## config.mk

```make
export PLATFORM = asap7
export DESIGN_NAME = id_ex_stage
export DESIGN_NICKNAME = d
export VERILOG_FILES = /design/src/rtl/core_pkg.sv /design/src/rtl/load_use_detect.sv /design/src/rtl/id_ex_stage.sv
export SDC_FILE = /design/constraint.sdc
export NUM_CORES = 1
export LEC_CHECK = 0
export BUFFER_PORTS_ARGS = -buffer_cell BUFx2_ASAP7_75t_R
export CORE_AREA = 0.8 0.8 18 18.2
export CORNER = BC
export CTS_BUF_LIST = BUFx4_ASAP7_75t_R BUFx8_ASAP7_75t_R
export DETAILED_ROUTE_END_ITERATION = 7
export DIE_AREA = 0 0 18.8 19
export PLACE_DENSITY = 0.88
export SKIP_LAST_GASP = 1
export SLEW_MARGIN = 15
export SYNTH_ARGS = -nofsm -noshare
export SYNTH_HDL_FRONTEND = slang
export SYNTH_SLANG_ARGS = --single-unit
```

## constraint.sdc

```tcl
# times in ps, capacitances in fF
create_clock -name clk -period 210 [get_ports clk]
set_clock_uncertainty 10 [all_clocks]
set_input_delay 42 -clock clk [delete_from_list [all_inputs] [get_ports clk]]
set_output_delay 42 -clock clk [all_outputs]
set_load 2 [all_outputs]
```

## src/rtl/core_pkg.sv

```systemverilog
// Shared definitions for the 5-stage RV32I core: control-bundle layout and
// register-index constants used by the decode/execute pipeline blocks.
package core_pkg;

    // Control bundle {RegWrite, MemRead, MemWrite, MemToReg, ALUSrc, Branch, ALUOp[3:0]}
    localparam int unsigned CTRL_W        = 10;
    localparam int unsigned CTRL_REGWRITE = 9;
    localparam int unsigned CTRL_MEMREAD  = 8;
    localparam int unsigned CTRL_MEMWRITE = 7;
    localparam int unsigned CTRL_MEMTOREG = 6;
    localparam int unsigned CTRL_ALUSRC   = 5;
    localparam int unsigned CTRL_BRANCH   = 4;
    localparam int unsigned CTRL_ALUOP_HI = 3;
    localparam int unsigned CTRL_ALUOP_LO = 0;

    localparam int unsigned REG_IDX_W = 5;
    localparam logic [REG_IDX_W-1:0] REG_ZERO = 5'd0;

    // Structured view of the control bundle; bit order matches the offsets above.
    typedef struct packed {
        logic       reg_write;
        logic       mem_read;
        logic       mem_write;
        logic       mem_to_reg;
        logic       alu_src;
        logic       branch;
        logic [3:0] alu_op;
    } ctrl_t;

endpackage

```

## src/rtl/load_use_detect.sv

```systemverilog
// Load-use hazard detection (purely combinational).
// Ports:
//   ex_valid, ex_mem_read, ex_rd   - instruction currently in EX
//   id_valid, id_rs1/id_rs2        - instruction currently in ID
//   id_uses_rs1/id_uses_rs2        - which ID source fields are real reads
//   hazard_c                       - ID depends on a load still in EX
module load_use_detect
    import core_pkg::*;
(
    input  logic                 ex_valid,
    input  logic                 ex_mem_read,
    input  logic [REG_IDX_W-1:0] ex_rd,
    input  logic                 id_valid,
    input  logic [REG_IDX_W-1:0] id_rs1,
    input  logic [REG_IDX_W-1:0] id_rs2,
    input  logic                 id_uses_rs1,
    input  logic                 id_uses_rs2,
    output logic                 hazard_c
);

    logic rs1_match;
    logic rs2_match;

    // Only fields the instruction actually reads can create a dependency.
    assign rs1_match = id_uses_rs1 && (id_rs1 == ex_rd);
    assign rs2_match = id_uses_rs2 && (id_rs2 == ex_rd);

    // x0 is never a real destination, so a load to x0 cannot stall.
    assign hazard_c = ex_valid && ex_mem_read && (ex_rd != REG_ZERO) &&
                      id_valid && (rs1_match || rs2_match);

endmodule

```

## src/rtl/id_ex_stage.sv

```systemverilog
// ID/EX pipeline register with load-use stall / bubble injection.
// Ports:
//   clk, rst_n             - clock, async active-low reset
//   id_*, IF_ID_*          - decoded instruction from ID
//   ex_flush               - taken branch/jump in EX; kill ID instruction
//   hold                   - downstream stall; freeze this register
//   ID_EX_*                - registered operands/control for EX and forwarding
//   load_use_stall         - combinational; hold PC and IF/ID this cycle
//   bubble_cnt, flush_cnt  - wrapping event counters
module id_ex_stage
    import core_pkg::*;
#(
    parameter int unsigned XLEN  = 32,
    parameter int unsigned CNT_W = 32
) (
    input  logic                 clk,
    input  logic                 rst_n,
    input  logic                 id_valid,
    input  logic [XLEN-1:0]      id_pc,
    input  logic [XLEN-1:0]      id_rs1_data,
    input  logic [XLEN-1:0]      id_rs2_data,
    input  logic [XLEN-1:0]      id_imm,
    input  logic [REG_IDX_W-1:0] IF_ID_RegisterRs1,
    input  logic [REG_IDX_W-1:0] IF_ID_RegisterRs2,
    input  logic [REG_IDX_W-1:0] IF_ID_RegisterRd,
    input  logic                 id_uses_rs1,
    input  logic                 id_uses_rs2,
    input  logic [CTRL_W-1:0]    id_ctrl,
    input  logic                 ex_flush,
    input  logic                 hold,
    output logic                 ID_EX_valid,
    output logic [XLEN-1:0]      ID_EX_pc,
    output logic [XLEN-1:0]      ID_EX_rs1_data,
    output logic [XLEN-1:0]      ID_EX_rs2_data,
    output logic [XLEN-1:0]      ID_EX_imm,
    output logic [REG_IDX_W-1:0] ID_EX_RegisterRs1,
    output logic [REG_IDX_W-1:0] ID_EX_RegisterRs2,
    output logic [REG_IDX_W-1:0] ID_EX_RegisterRd,
    output logic [CTRL_W-1:0]    ID_EX_ctrl,
    output logic                 load_use_stall,
    output logic [CNT_W-1:0]     bubble_cnt,
    output logic [CNT_W-1:0]     flush_cnt
);

    logic hz_c;
    logic insert_bubble_c;

    load_use_detect u_load_use_detect (
        .ex_valid    (ID_EX_valid),
        .ex_mem_read (ID_EX_ctrl[CTRL_MEMREAD]),
        .ex_rd       (ID_EX_RegisterRd),
        .id_valid    (id_valid),
        .id_rs1      (IF_ID_RegisterRs1),
        .id_rs2      (IF_ID_RegisterRs2),
        .id_uses_rs1 (id_uses_rs1),
        .id_uses_rs2 (id_uses_rs2),
        .hazard_c    (hz_c)
    );

    // A flush kills the dependent instruction, so there is nothing to stall for.
    assign load_use_stall = hz_c && !ex_flush;

    // Flush beats hold; a load-use bubble waits until hold drops.
    assign insert_bubble_c = ex_flush || (!hold && hz_c);

    // Pipeline register; bubbles clear everything so forwarding never matches them.
    always_ff @(posedge clk or negedge rst_n) begin
        if (!rst_n) begin
            ID_EX_valid       <= 1'b0;
            ID_EX_pc          <= '0;
            ID_EX_rs1_data    <= '0;
            ID_EX_rs2_data    <= '0;
            ID_EX_imm         <= '0;
            ID_EX_RegisterRs1 <= REG_ZERO;
            ID_EX_RegisterRs2 <= REG_ZERO;
            ID_EX_RegisterRd  <= REG_ZERO;
            ID_EX_ctrl        <= '0;
        end else if (insert_bubble_c) begin
            ID_EX_valid       <= 1'b0;
            ID_EX_pc          <= '0;
            ID_EX_rs1_data    <= '0;
            ID_EX_rs2_data    <= '0;
            ID_EX_imm         <= '0;
            ID_EX_RegisterRs1 <= REG_ZERO;
            ID_EX_RegisterRs2 <= REG_ZERO;
            ID_EX_RegisterRd  <= REG_ZERO;
            ID_EX_ctrl        <= '0;
        end else if (!hold) begin
            ID_EX_valid       <= id_valid;
            ID_EX_pc          <= id_pc;
            ID_EX_rs1_data    <= id_rs1_data;
            ID_EX_rs2_data    <= id_rs2_data;
            ID_EX_imm         <= id_imm;
            ID_EX_RegisterRs1 <= IF_ID_RegisterRs1;
            ID_EX_RegisterRs2 <= IF_ID_RegisterRs2;
            ID_EX_RegisterRd  <= id_valid ? IF_ID_RegisterRd : REG_ZERO;
            ID_EX_ctrl        <= id_valid ? id_ctrl : '0;
        end
    end

    // Event counters, wrapping; hold never blocks a flush or a bubble count.
    always_ff @(posedge clk or negedge rst_n) begin
        if (!rst_n) begin
            bubble_cnt <= '0;
            flush_cnt  <= '0;
        end else if (ex_flush) begin
            flush_cnt  <= flush_cnt + CNT_W'(1);
        end else if (!hold && hz_c) begin
            bubble_cnt <= bubble_cnt + CNT_W'(1);
        end
    end

endmodule

```

# After elaboration in Yosys (flattened, before gate mapping)
# Cells that the tools add are included.
[word_totals]
latchBits = 0
mem_bits_rw = 0
memories = 0
ff_bits = 218
mem_bits_ro = 0
input_bits = 160
word_cells = 51
output_inout_bits = 219
[op_classes]
n_eq_ne = 3
magnitude_cmp = 0
div = 0
mul = 0
bitwise_logic = 1
n_shift = 0
reduce_logical = 14
muxes = 20
addsub = 2
[ops]
columns = ["operator", "count"]
rows = [
  ["$mux 32", 8],
  ["$add 32x1->32 const B", 2],
  ["$mux 5", 7],
  ["$mux 10", 3],
  ["$eq 5x5->1", 2],
  ["$logic_and 1x1->1", 8],
  ["$reduce_bool 5->1", 1],
  ["$logic_not 1->1", 2],
  ["$logic_or 1x1->1", 2],
  ["$mux 1", 2],
  ["$ne 2x1->1 const B", 1],
  ["$reduce_and 2->1", 1],
  ["$not 1->1", 1],
]

# Logic depth before layout (Yosys ltp)
# Gate-level depths: netlist of run 1.
[depth]
depth_word = 7
ltp_mapped = 8
mapped_depth_nobuf = 5

# Hierarchy
# A second synthesis of run 1 with hierarchy kept.
[hier_totals]
cells_unflattened = 831
hier_area_um2 = 136.760
[modules_own_cells]
columns = ["mod", "seq_area_each_um2", "n_inst", "cells_per_inst", "area_per_inst_um2"]
rows = [
  ["id_ex_stage", 82.639, 1, 814, 134.340],
  ["load_use_detect", 0.000, 1, 17, 2.420],
]

# Worst setup path after synthesis of run 1
# Ideal clock, no wire load.
[synth_timing]
path_type = "register to output"
startpoint = "reg ID_EX_RegisterRd[1]"
endpoint = "out load_use_stall"
path_stages_with_launch = 7
required_ps = 158.0
setup_slack_ps = -18.1
n_path_buf = 2
t_arrival_ps = 176.1
cell_sequence = "DFFASRHQNx1 -> XOR2x2 -> AND4x1 -> AO32x1 -> BUFx6f -> BUFx2 -> AND3x1"
[synth_via]
elab_chain_cells = 5
word_cells_on_any_way = 10
cone_classes = "eq/ne: 2; reduce/logical: 8"
[synth_lines]
columns = ["item", "line", "rtl"]
rows = [
  ["start: declaration", "id_ex_stage.sv:38", "output logic [REG_IDX_W-1:0] ID_EX_RegisterRd,"],
  ["start signal: assignment", "id_ex_stage.sv:96", "ID_EX_RegisterRd <= id_valid ? IF_ID_RegisterRd : REG_ZERO;"],
  ["$eq 5x5->1 (tied with other cells)", "load_use_detect.sv:25", "assign rs1_match = id_uses_rs1 && (id_rs1 == ex_rd);"],
  ["$logic_and 1x1->1, on equally long branches", "load_use_detect.sv:25, load_use_detect.sv:26, load_use_detect.sv:29", ""],
  ["$logic_or 1x1->1 / $logic_and 1x1->1 (equally long branches)", "load_use_detect.sv:30, load_use_detect.sv:29", ""],
  ["$logic_and 1x1->1 (*)", "load_use_detect.sv:30", "id_valid && (rs1_match || rs2_match);"],
  ["$logic_and 1x1->1 (*)", "id_ex_stage.sv:61", "assign load_use_stall = hz_c && !ex_flush;"],
  ["end: declaration", "id_ex_stage.sv:40", "output logic load_use_stall,"],
]
# Every way passes the cells marked *; elsewhere a longest branch is shown, timed or not.

# Final worst setup path of run 1
# Ends and elaborated chain as after synthesis.

==> results of run 1 <==
## worst max-delay path, stage by stage, from the launching register on
cell         delay, ps
DFFASRHQNx1         49
BUFx3               20
AND5x2              21
OR4x1               31
INVx2                8
BUFx3               14
AND3x4              20
BUFx6f              12
## layout by cell type (no fill, tap or decap), drive strengths merged, types with 2 or more instances in the layout
cell       count
DFFASRHQN    218
AND4          12
NOR2          17
OA21           2
AO32         152
AND3          15
TIEHI        218
AO21           4
OR2           10
NAND2          4
INV          229
NOR3           4
XNOR2         61
AND5           7
BUF         1066
AOI21          4
OR5            4
OR4           15
AND2           7
XOR2           9
OR3           26
## how the worst max path moves through the flow
stage / end / slack [ps] / depth (start not counted) / from
final: load_use_stall / -91 / 7 / ID_EX_RegisterRd[1]
after global routing: load_use_stall / -99 / 7 / ID_EX_RegisterRd[1]
after CTS: load_use_stall / -90 / 7 / ID_EX_RegisterRd[3]
after detailed placement: bubble_cnt[6] / -31 / 8 / IF_ID_RegisterRs1[4]
after global placement: bubble_cnt[6] / -31 / 8 / IF_ID_RegisterRs1[3]
after floorplan: flush_cnt[18] / -12 / 6 / flush_cnt[8]
## cell families after synthesis
family	count (synthesis)
buffers and inverters	285
DFF	218
AOI/OAI and AO/OA	164
and+or+nand+nor	121
xor gates and xnor gates	70
other	1
## final cells by class
| class | count | area (sq um) | share of cell area (%) |
|---|---|---|---|
| Clock buffer | 38 | 5.77 | 2.40 |
| Tap cell | 128 | 3.73 | 1.55 |
| Inverter | 227 | 10.6 | 4.40 |
| Clock inverter | 2 | 0.131 | 0.0546 |
| Sequential cell | 218 | 82.6 | 34.4 |
| Tie cell | 218 | 9.54 | 3.97 |
| Timing Repair Buffer | 1028 | 84.2 | 35.0 |
| Multi-Input combinational cell | 355 | 43.7 | 18.2 |
## state kept, by name (all words and copies together), names as in the netlist
register           flops
ID_EX_imm             32
ID_EX_RegisterRd       5
ID_EX_rs2_data        32
ID_EX_rs1_data        32
ID_EX_RegisterRs2      5
ID_EX_valid            1
bubble_cnt            32
ID_EX_pc              32
ID_EX_ctrl            10
flush_cnt             32
ID_EX_RegisterRs1      5
## routing by layer
layer / up-vias / share of wire [%] / wire length (um) / track usage (%)
M3: 2116 / 52 / 3060 / 36.3
M5: 4 / 7.3 / 429 / 5.97
M4: 423 / 17 / 983 / 6.49
M6: 2 / 0 / 0 / 0
M1: 5105 / - / - / -
M2: 8120 / 24 / 1410 / 31.5
M7: - / 0.068 / 4 / 0
## per-stage QoR
stage | cells | util, % | TNS [ps]
global route | 2214 | 81.0 | -8563
global placement | 1610 | 62.1 | -3952
floorplan | 1076 | - | -1076
finish | 2214 | 81.0 | -7077
detailed placement | 1610 | 62.1 | -4322
CTS | 2030 | 74.8 | -7070
## timing repair
action                                 in CTS  in global routing
setup endpoints to repair                 229                258
hold buffers                              339                123
setup buffers                              19                 70
endpoints found under the hold margin     181                121
resized for setup                          73                136
gates cloned                               23                  3
pin swaps                                  22                 56
## power by group through the flow
| stage | clock [uW] | sequential [uW] | combinational [uW] |
|---|---|---|---|
| 2_1_floorplan | 0 | 1340 | 424 |
| 3_3_place_gp | 0 | 1330 | 740 |
| 3_5_place_dp | 0 | 1330 | 749 |
| 4_1_cts | 1240 | 1310 | 944 |
| 5_1_grt | 1320 | 1320 | 1170 |
| 6_report | 1270 | 1320 | 1140 |
==> impl_metrics.csv, run 1 <==
group,metric,value,unit
yosys,ys_top_cells_by_count,"INVx1, DFFASRHQNx1, AO32x1",
power,p_total,3730,uW
hold_path,whs_path_depth,5,
yosys,yosysTopAreaCellShare,59.0,%
yosys,yosys.area.top_type,"DFFASRHQNx1",
floorplan,die_y,19,um
yosys,syn_area,140,sq um
clocking,cts_buffer_depth,3,
power,power_frac_seq,35.3,%
sta,period_minus_slack,301,ps
global_route,first_global_vias,13400,
power,combPwrFrac,30.6,%
yosys,ys_top_cells_by_area,"DFFASRHQNx1, AO32x1, INVx1",
place,pre_cts_ws,-31.4,ps
setup_path,reg2reg_from,"ID_EX_RegisterRd[3]",
final_layout,fin_area,240,sq um
drt,drt_pre_antenna_iters,4,
sta,drv_slew,0,
power,p_int,2570,uW
clocking,cts_tree,"done",
setup_path,path_class,"flip-flop to output pin",
setup_path,start_kind,"flip-flop",
drt,avgViaCountPerCell,7.12,
clocking,clkSlewWorstSetupHoldPaths,14,ps
drt,wl_per_cell,2.66,um
sta,tightest_slew,147,ps
yosys,synth_area_per_cell,0.163,sq um
yosys,synth_xor_area_share,8.08,%
floorplan,core.rowCount,64,
final_layout,nets,2233,
clocking,numCtsBuffers,25,
floorplan,core_area,297,sq um
power,p_leak,0.134,uW
clocking,cts-root-buf,"BUFx4",
drt,routed_wl,5880,um
drt,drt_iter0_drc,626,
yosys,synth_compound_area_share,13.6,%
power,swShare,31.2,%
final_layout,diodes,0,
clocking,clk_latency,71,ps
yosys,synth_comb_area_leader,"compound AO/OA/AOI/OAI gates",
outcome,status,"finished with violations",
yosys,synth-adder-area-share,0,%
hold_path,holdPathEnd,"ID_EX_pc[5]",
clocking,htree_levels,1,
yosys,ys_seq_area_share,59.0,%
setup_path,reg2reg_depth,10,
yosys,yosys.area_share.simple,8.41,%
power,clkPwrFrac,34.1,%
hold_path,min_from,"id_pc[5]",
final_layout,drive_above_1_share,58.0,%
final_layout,syn_to_final_growth,71.6,%
drt,drtAntennaViolNets,0,
setup_path,crit_path_end_kind,"output pin",
global_route,grt_pass1_wl,7360,um
final_layout,fillers,862,
sta,slew_headroom,54.2,%
sta,fmax,3320,MHz
setup_path,worstReg2RegEnd,"bubble_cnt[31]",
floorplan,die_w,18.8,um
floorplan,ios,379,
yosys,synth.distinct_cells,30,
drt,post-route-drc-count,0,
setup_path,worst-r2r-setup-slack,-56,ps
floorplan,start_util,47.2,%
global_route,overflow,0,
setup_path,cp.required,158,ps
clocking,cts.sinks,218,
place,placed_area,184,sq um
sta,finalHoldViolCount,0,
drt,vias,15800,
sta,timing.hold.ws,3.80,ps
global_route,grt_max_degree,152,
place,hpwlAfterDp,2730,um
yosys,ys_warn_count,1,
yosys,synth_cells,859,
yosys,yosysMostFrequentCell,"INVx1",
place,port_buffers,378,
yosys,ys.flop_type,"DFFASRHQNx1",
job,maxCapViolCount,0,
setup_path,cp.arrival,249,ps
place,gp_routability_congestion,0.595,
hold_path,hp-class,"input pin to flip-flop",
sta,worst_slack,-90.9,ps
setup_path,cp_max_fo,3,
outcome,failed_checks,"negative setup slack",
global_route,grt_usage,16.4,%
power,power_per_cell_area,15500,mW/mm^2
sta,setup_violations,204,
floorplan,die-area,357,sq um
power,vdd_drop_max,5460,uV
yosys,synth_seq_cells,218,
sta,final.period_utilization,143,%
power,p_switching,1160,uW
yosys,async_flop_share,100,%
sta,rsz0062_at_grt,"true",
(Power assumes the default switching activity.)
==> run 2: changes to the inputs <==
--- a/config.mk
+++ b/config.mk
@@ -6,12 +6,11 @@
 export NUM_CORES = 1
 export LEC_CHECK = 0
 export BUFFER_PORTS_ARGS = -buffer_cell BUFx2_ASAP7_75t_R
-export CORE_AREA = 0.8 0.8 18 18.2
+export CORE_AREA = 0.8 0.8 18.2 18.4
 export CORNER = BC
-export CTS_BUF_LIST = BUFx4_ASAP7_75t_R BUFx8_ASAP7_75t_R
 export DETAILED_ROUTE_END_ITERATION = 7
-export DIE_AREA = 0 0 18.8 19
-export PLACE_DENSITY = 0.88
+export DIE_AREA = 0 0 19 19.2
+export PLACE_DENSITY = 0.86
 export SKIP_LAST_GASP = 1
 export SLEW_MARGIN = 15
 export SYNTH_ARGS = -nofsm -noshare
==> run 2 against run 1 <==
  * The flow still finishes with violations (negative setup slack)
  * Register-to-register slack barely moved
  * Critical endpoint unchanged
  * Via count fell by 7.1%
  * Critical path depth fell by 1
  * Non-clock buffer count fell by 85
  * Power fell by 1.1%
==> impl_metrics.csv, run 2 (synthesis gave the netlist of run 1 again) <==
group,metric,value,unit
hold_path,min_from,"id_rs2_data[5]",
final_layout,stdcell_count,2136,
floorplan,die_w,19,um
floorplan,die-area,365,sq um
final_layout,drive_above_1_share,54.1,%
setup_path,cp.arrival,239,ps
outcome,failed_checks,"negative setup slack",
power,power_per_cell_area,16300,mW/mm^2
final_layout,layout_common_cells,"BUFx2, INVx1, DFFASRHQNx1, TIEHIx1, AO32x1",
drt,avgViaCountPerCell,6.86,
global_route,overflow,0,
clocking,clkSlewWorstSetupHoldPaths,14,ps
global_route,grt_max_degree,154,
setup_path,worstReg2RegEnd,"ID_EX_pc[2]",
power,vdd_drop_max,5990,uV
job,maxCapViolCount,0,
drt,post-route-drc-count,0,
drt,drt_pre_antenna_iters,4,
drt,routed_wl,5230,um
clocking,cts-root-buf,"BUFx4",
setup_path,reg2reg_from,"ID_EX_RegisterRd[1]",
sta,drv_slew,0,
global_route,grt_pass1_wl,6920,um
floorplan,ios,379,
floorplan,core_area,305,sq um
floorplan,core.rowCount,65,
place,port_buffers,378,
hold_path,hp-class,"input pin to flip-flop",
clocking,cts.sinks,218,
setup_path,crit_path_end_kind,"output pin",
setup_path,cp.required,158,ps
global_route,first_global_vias,13200,
clocking,cts_tree,"done",
final_layout,diodes,0,
clocking,cts_buffer_depth,3,
floorplan,start_util,45.9,%
drt,wl_per_cell,2.45,um
sta,finalHoldViolCount,0,
hold_path,whs_path_depth,5,
sta,timing.hold.ws,6.19,ps
setup_path,reg2reg_depth,9,
sta,rsz0062_at_grt,"true",
setup_path,start_kind,"flip-flop",
clocking,numCtsBuffers,25,
sta,fmax,3430,MHz
power,p_total,3690,uW
floorplan,die_y,19.2,um
sta,worst_slack,-81.2,ps
global_route,grt_usage,14.8,%
drt,drtAntennaViolNets,0,
clocking,clk_latency,73,ps
outcome,status,"finished with violations",
sta,setup_violations,224,
clocking,htree_levels,1,
sta,tightest_slew,255,ps
drt,drt_iter0_drc,517,
setup_path,worst-r2r-setup-slack,-56,ps
place,hpwlAfterDp,2770,um
place,gp_routability_congestion,0.595,
final_layout,nets,2148,
final_layout,final_common_cell,"BUFx2",
sta,final.period_utilization,139,%
final_layout,syn_to_final_growth,62.1,%
setup_path,path_class,"flip-flop to output pin",
hold_path,holdPathEnd,"ID_EX_rs2_data[5]",
sta,slew_headroom,20.4,%
sta,period_minus_slack,291,ps
place,place_inst,1619,
power,p_leak,0.117,uW
setup_path,cp_max_fo,2,
drt,vias,14700,
## run 2: how the worst max path moves through the flow
stage	slack, ps	start	depth (start not counted)	endpoint
detailed placement	-31	ID_EX_RegisterRd[4]	8	ID_EX_pc[0]
CTS	-88	ID_EX_RegisterRd[4]	6	load_use_stall
global route	-89	ID_EX_RegisterRd[4]	5	load_use_stall
global placement	-30	ID_EX_RegisterRd[4]	8	ID_EX_rs1_data[23]
finish	-81	ID_EX_RegisterRd[1]	6	load_use_stall
floorplan	-12	flush_cnt[8]	6	flush_cnt[18]
## run 2: metal layers
layer  vias to the layer above  track usage, %  routed length (um)
M5                           5            4.51                 309
M4                         366            4.86                 789
M3                        1834            33.7                2810
M6                           4               0                   2
M1                        4940               -                   -
M2                        7504            29.2                1300
M7                           -               0                   8
## run 2: layout make-up
type                    instances  area, sq um
repair buffers                943         71.9
well taps                     130         3.79
tie cells                     218         9.54
clock buffers                  44         6.68
flip-flops and latches        218         82.6
inverters                     227         9.96
fillers                      1092         78.2
multi-input cells             355         42.4
clock inverters                 1       0.0729
## run 2: repair_timing
item,4_1_cts,5_1_grt
pin swaps,5,4
gates cloned,1,0
setup buffers,6,1
resized for setup,12,0
endpoints found under the setup margin,225,252
hold buffers,335,130
hold endpoints to repair,185,136
## run 2: critical path: stages, from the launching register on
cell         delay (ps)
DFFASRHQNx1          44
BUFx3                18
XOR2x2               24
AND4x1               21
AO32x1               24
AND3x4               22
BUFx6f               12
## run 2: where the power goes
group          internal [uW]  switching (uW)  total, uW
Clock                    796             582       1380
Sequential              1260            57.2       1310
Combinational            521             480       1000
Total                   2570            1120       3690
## run 2: metrics by stage
step | setup WS, ps | cell area, sq um | setup TNS, ps | util [%]
floorplan | -12.4 | 150 | -1076 | -
global placement | -29.5 | 185 | -4361 | 60.7
detailed placement | -31.0 | 185 | -4546 | 60.7
CTS | -88.4 | 218 | -9007 | 71.3
global route | -88.7 | 227 | -9973 | 74.4
finish | -81.2 | 227 | -8295 | 74.4
==> run 3: changes to the inputs <==
--- a/config.mk
+++ b/config.mk
@@ -11,6 +11,7 @@
 export DETAILED_ROUTE_END_ITERATION = 7
 export DIE_AREA = 0 0 19 19.2
 export PLACE_DENSITY = 0.86
+export SETUP_SLACK_MARGIN = 10.0
 export SKIP_LAST_GASP = 1
 export SLEW_MARGIN = 15
 export SYNTH_ARGS = -nofsm -noshare
==> run 3 against run 2 <==
  * The run still ends with negative setup slack unresolved
  * Power is 7.1% higher
  * Final cell count grew 7.8%
  * Register-to-register slack about the same
  * Via count increased by 13%
  * First-iteration DRC count increased by 3.3%
  * Setup slack worse by 20 ps
  * Fmax decreased by 6.3%
  * Sequential power about the same
  * Critical path type unchanged
==> impl_metrics.csv, run 3 (synthesis gave the netlist of run 1 again) <==
group,metric,value,unit
drt,post-route-drc-count,0,
clocking,cts_buffer_depth,3,
setup_path,cp.required,158,ps
final_layout,seqCellArea,82.6,sq um
clocking,clk_latency,74,ps
sta,final.period_utilization,148,%
drt,avgViaCountPerCell,7.16,
clocking,numCtsBuffers,24,
sta,setup_violations,218,
drt,routed_wl,6460,um
final_layout,multiInputGateArea,44.0,sq um
place,hpwlAfterDp,2690,um
place,gp_routability_congestion,0.588,
job,maxCapViolCount,0,
global_route,grt_max_degree,102,
power,p_total,3960,uW
final_layout,final_common_cell,"BUFx2",
final_layout,nets,2319,
floorplan,core.rowCount,65,
floorplan,die-area,365,sq um
sta,finalHoldViolCount,0,
global_route,grt_pass1_wl,7740,um
place,port_buffers,378,
sta,worst_slack,-101,ps
setup_path,cp.arrival,259,ps
global_route,grt_usage,16.8,%
outcome,failed_checks,"negative setup slack",
hold_path,hp-class,"input pin to flip-flop",
clocking,htree_levels,1,
sta,slew_headroom,41.9,%
sta,timing.hold.ws,4.98,ps
sta,tightest_slew,186,ps
sta,fmax,3220,MHz
global_route,first_global_vias,14000,
place,pre_cts_ws,-35.0,ps
final_layout,fillers,911,
final_layout,syn_to_final_growth,78.3,%
final_layout,drive_above_1_share,60.5,%
clocking,cts.sinks,218,
floorplan,die_w,19,um
global_route,overflow,0,
setup_path,start_kind,"flip-flop",
sta,drv_slew,0,
setup_path,crit_buf_inv,2,
drt,vias,16500,
floorplan,core_area,305,sq um
setup_path,worst-r2r-setup-slack,-58,ps
setup_path,cp_cell_sequence,"XOR2x2, AND4x1, AO32x2, BUFx6f, AND3x4, BUFx6f",
power,vdd_drop_max,6040,uV
setup_path,critical-path-max-stage-delay,54,ps
clocking,cts_tree,"done",
setup_path,crit_path_end_kind,"output pin",
final_layout,diodes,0,
sta,period_minus_slack,311,ps
setup_path,cp_common_cell,"BUFx6f",
outcome,status,"finished with violations",
floorplan,ios,379,
final_layout,layout_common_cells,"BUFx2, BUFx3, DFFASRHQNx1, TIEHIx1, INVx1",
drt,wl_per_cell,2.81,um
floorplan,start_util,45.9,%
power,power_per_cell_area,15800,mW/mm^2
setup_path,cpMaxStageDelayCell,"DFFASRHQNx1",
setup_path,path_class,"flip-flop to output pin",
clocking,clkSlewWorstSetupHoldPaths,14,ps
power,p_leak,0.144,uW
drt,drt_iter0_drc,534,
drt,drt_pre_antenna_iters,5,
clocking,cts-root-buf,"BUFx4",
setup_path,cp_top_family,"flip-flops",
setup_path,cp_max_fo,4,
sta,rsz0062_at_grt,"true",
drt,drtAntennaViolNets,0,
floorplan,die_y,19.2,um
[run 3: changes by cell type in the layout (fill, tap and decap cells not counted), sizes merged]
cell,delta
NOR2,+1
BUF,+167
INV,-1
[run 3: area by class of cell]
class,count,area share (%)
Multi-Input combinational cell,356,17.6
Tie cell,218,3.82
Sequential cell,218,33.1
Tap cell,130,1.52
Timing Repair Buffer,1114,37.0
Inverter,227,4.34
Clock buffer,40,2.58
[run 3: per-stage QoR]
| stage | instance area [sq um] | std cells | setup TNS [ps] | util (%) |
|---|---|---|---|---|
| finish | 250 | 2303 | -8858 | 81.8 |
| CTS | 230 | 2100 | -6305 | 75.4 |
| global route | 250 | 2303 | -9439 | 81.8 |
| global placement | 186 | 1616 | -4769 | 60.8 |
| floorplan | 151 | 1076 | -1477 | - |
| detailed placement | 186 | 1616 | -4722 | 60.8 |
[run 3: worst reg2reg max path, delay by kind of cell, from the launching register on]
kind	cells	stage delay, ps
AOI/OAI and AO/OA	3	67
xor gates and xnor gates	1	30
buffers and inverters	4	77
DFF	1	54
and+or+nand+nor	1	23
[run 3: power breakdown]
| group | internal [uW] | leakage, uW | switching (uW) |
|---|---|---|---|
| combinational | 690 | 0.115 | 570 |
| sequential | 1260 | 0.0243 | 60.5 |
| clock | 783 | 0.00556 | 595 |
[run 3: per-layer routing]
metal / global-route usage [%] / vias up / routed length, um
M2: 31.9 / 8335 / 1560
M1: - / 5279 / -
M4: 5.53 / 486 / 1030
M7: 0 / - / 1
M6: 0 / 2 / 0
M5: 6.17 / 4 / 526
M3: 38.2 / 2383 / 3340
[run 3: path summary, 6_finish.rpt]
kind	startpoint	endpoint	depth (start not counted)
worst max-delay path	ID_EX_RegisterRd[1]	load_use_stall	6
worst min-delay path	id_pc[10]	ID_EX_pc[10]	5
worst max register to register	ID_EX_RegisterRd[1]	ID_EX_rs1_data[26]	9
worst min register to register	flush_cnt[22]	flush_cnt[22]	2
max in group asynchronous	rst_n	flush_cnt[17]	4
min in group asynchronous	rst_n	ID_EX_ctrl[5]	4
[run 3: timing repair]
action,CTS,global route
endpoints found under the hold margin,190,110
endpoints found under the setup margin,268,325
pin swaps,53,52
hold buffers,351,109
resized for setup,148,127
gates cloned,9,14
setup buffers,85,92
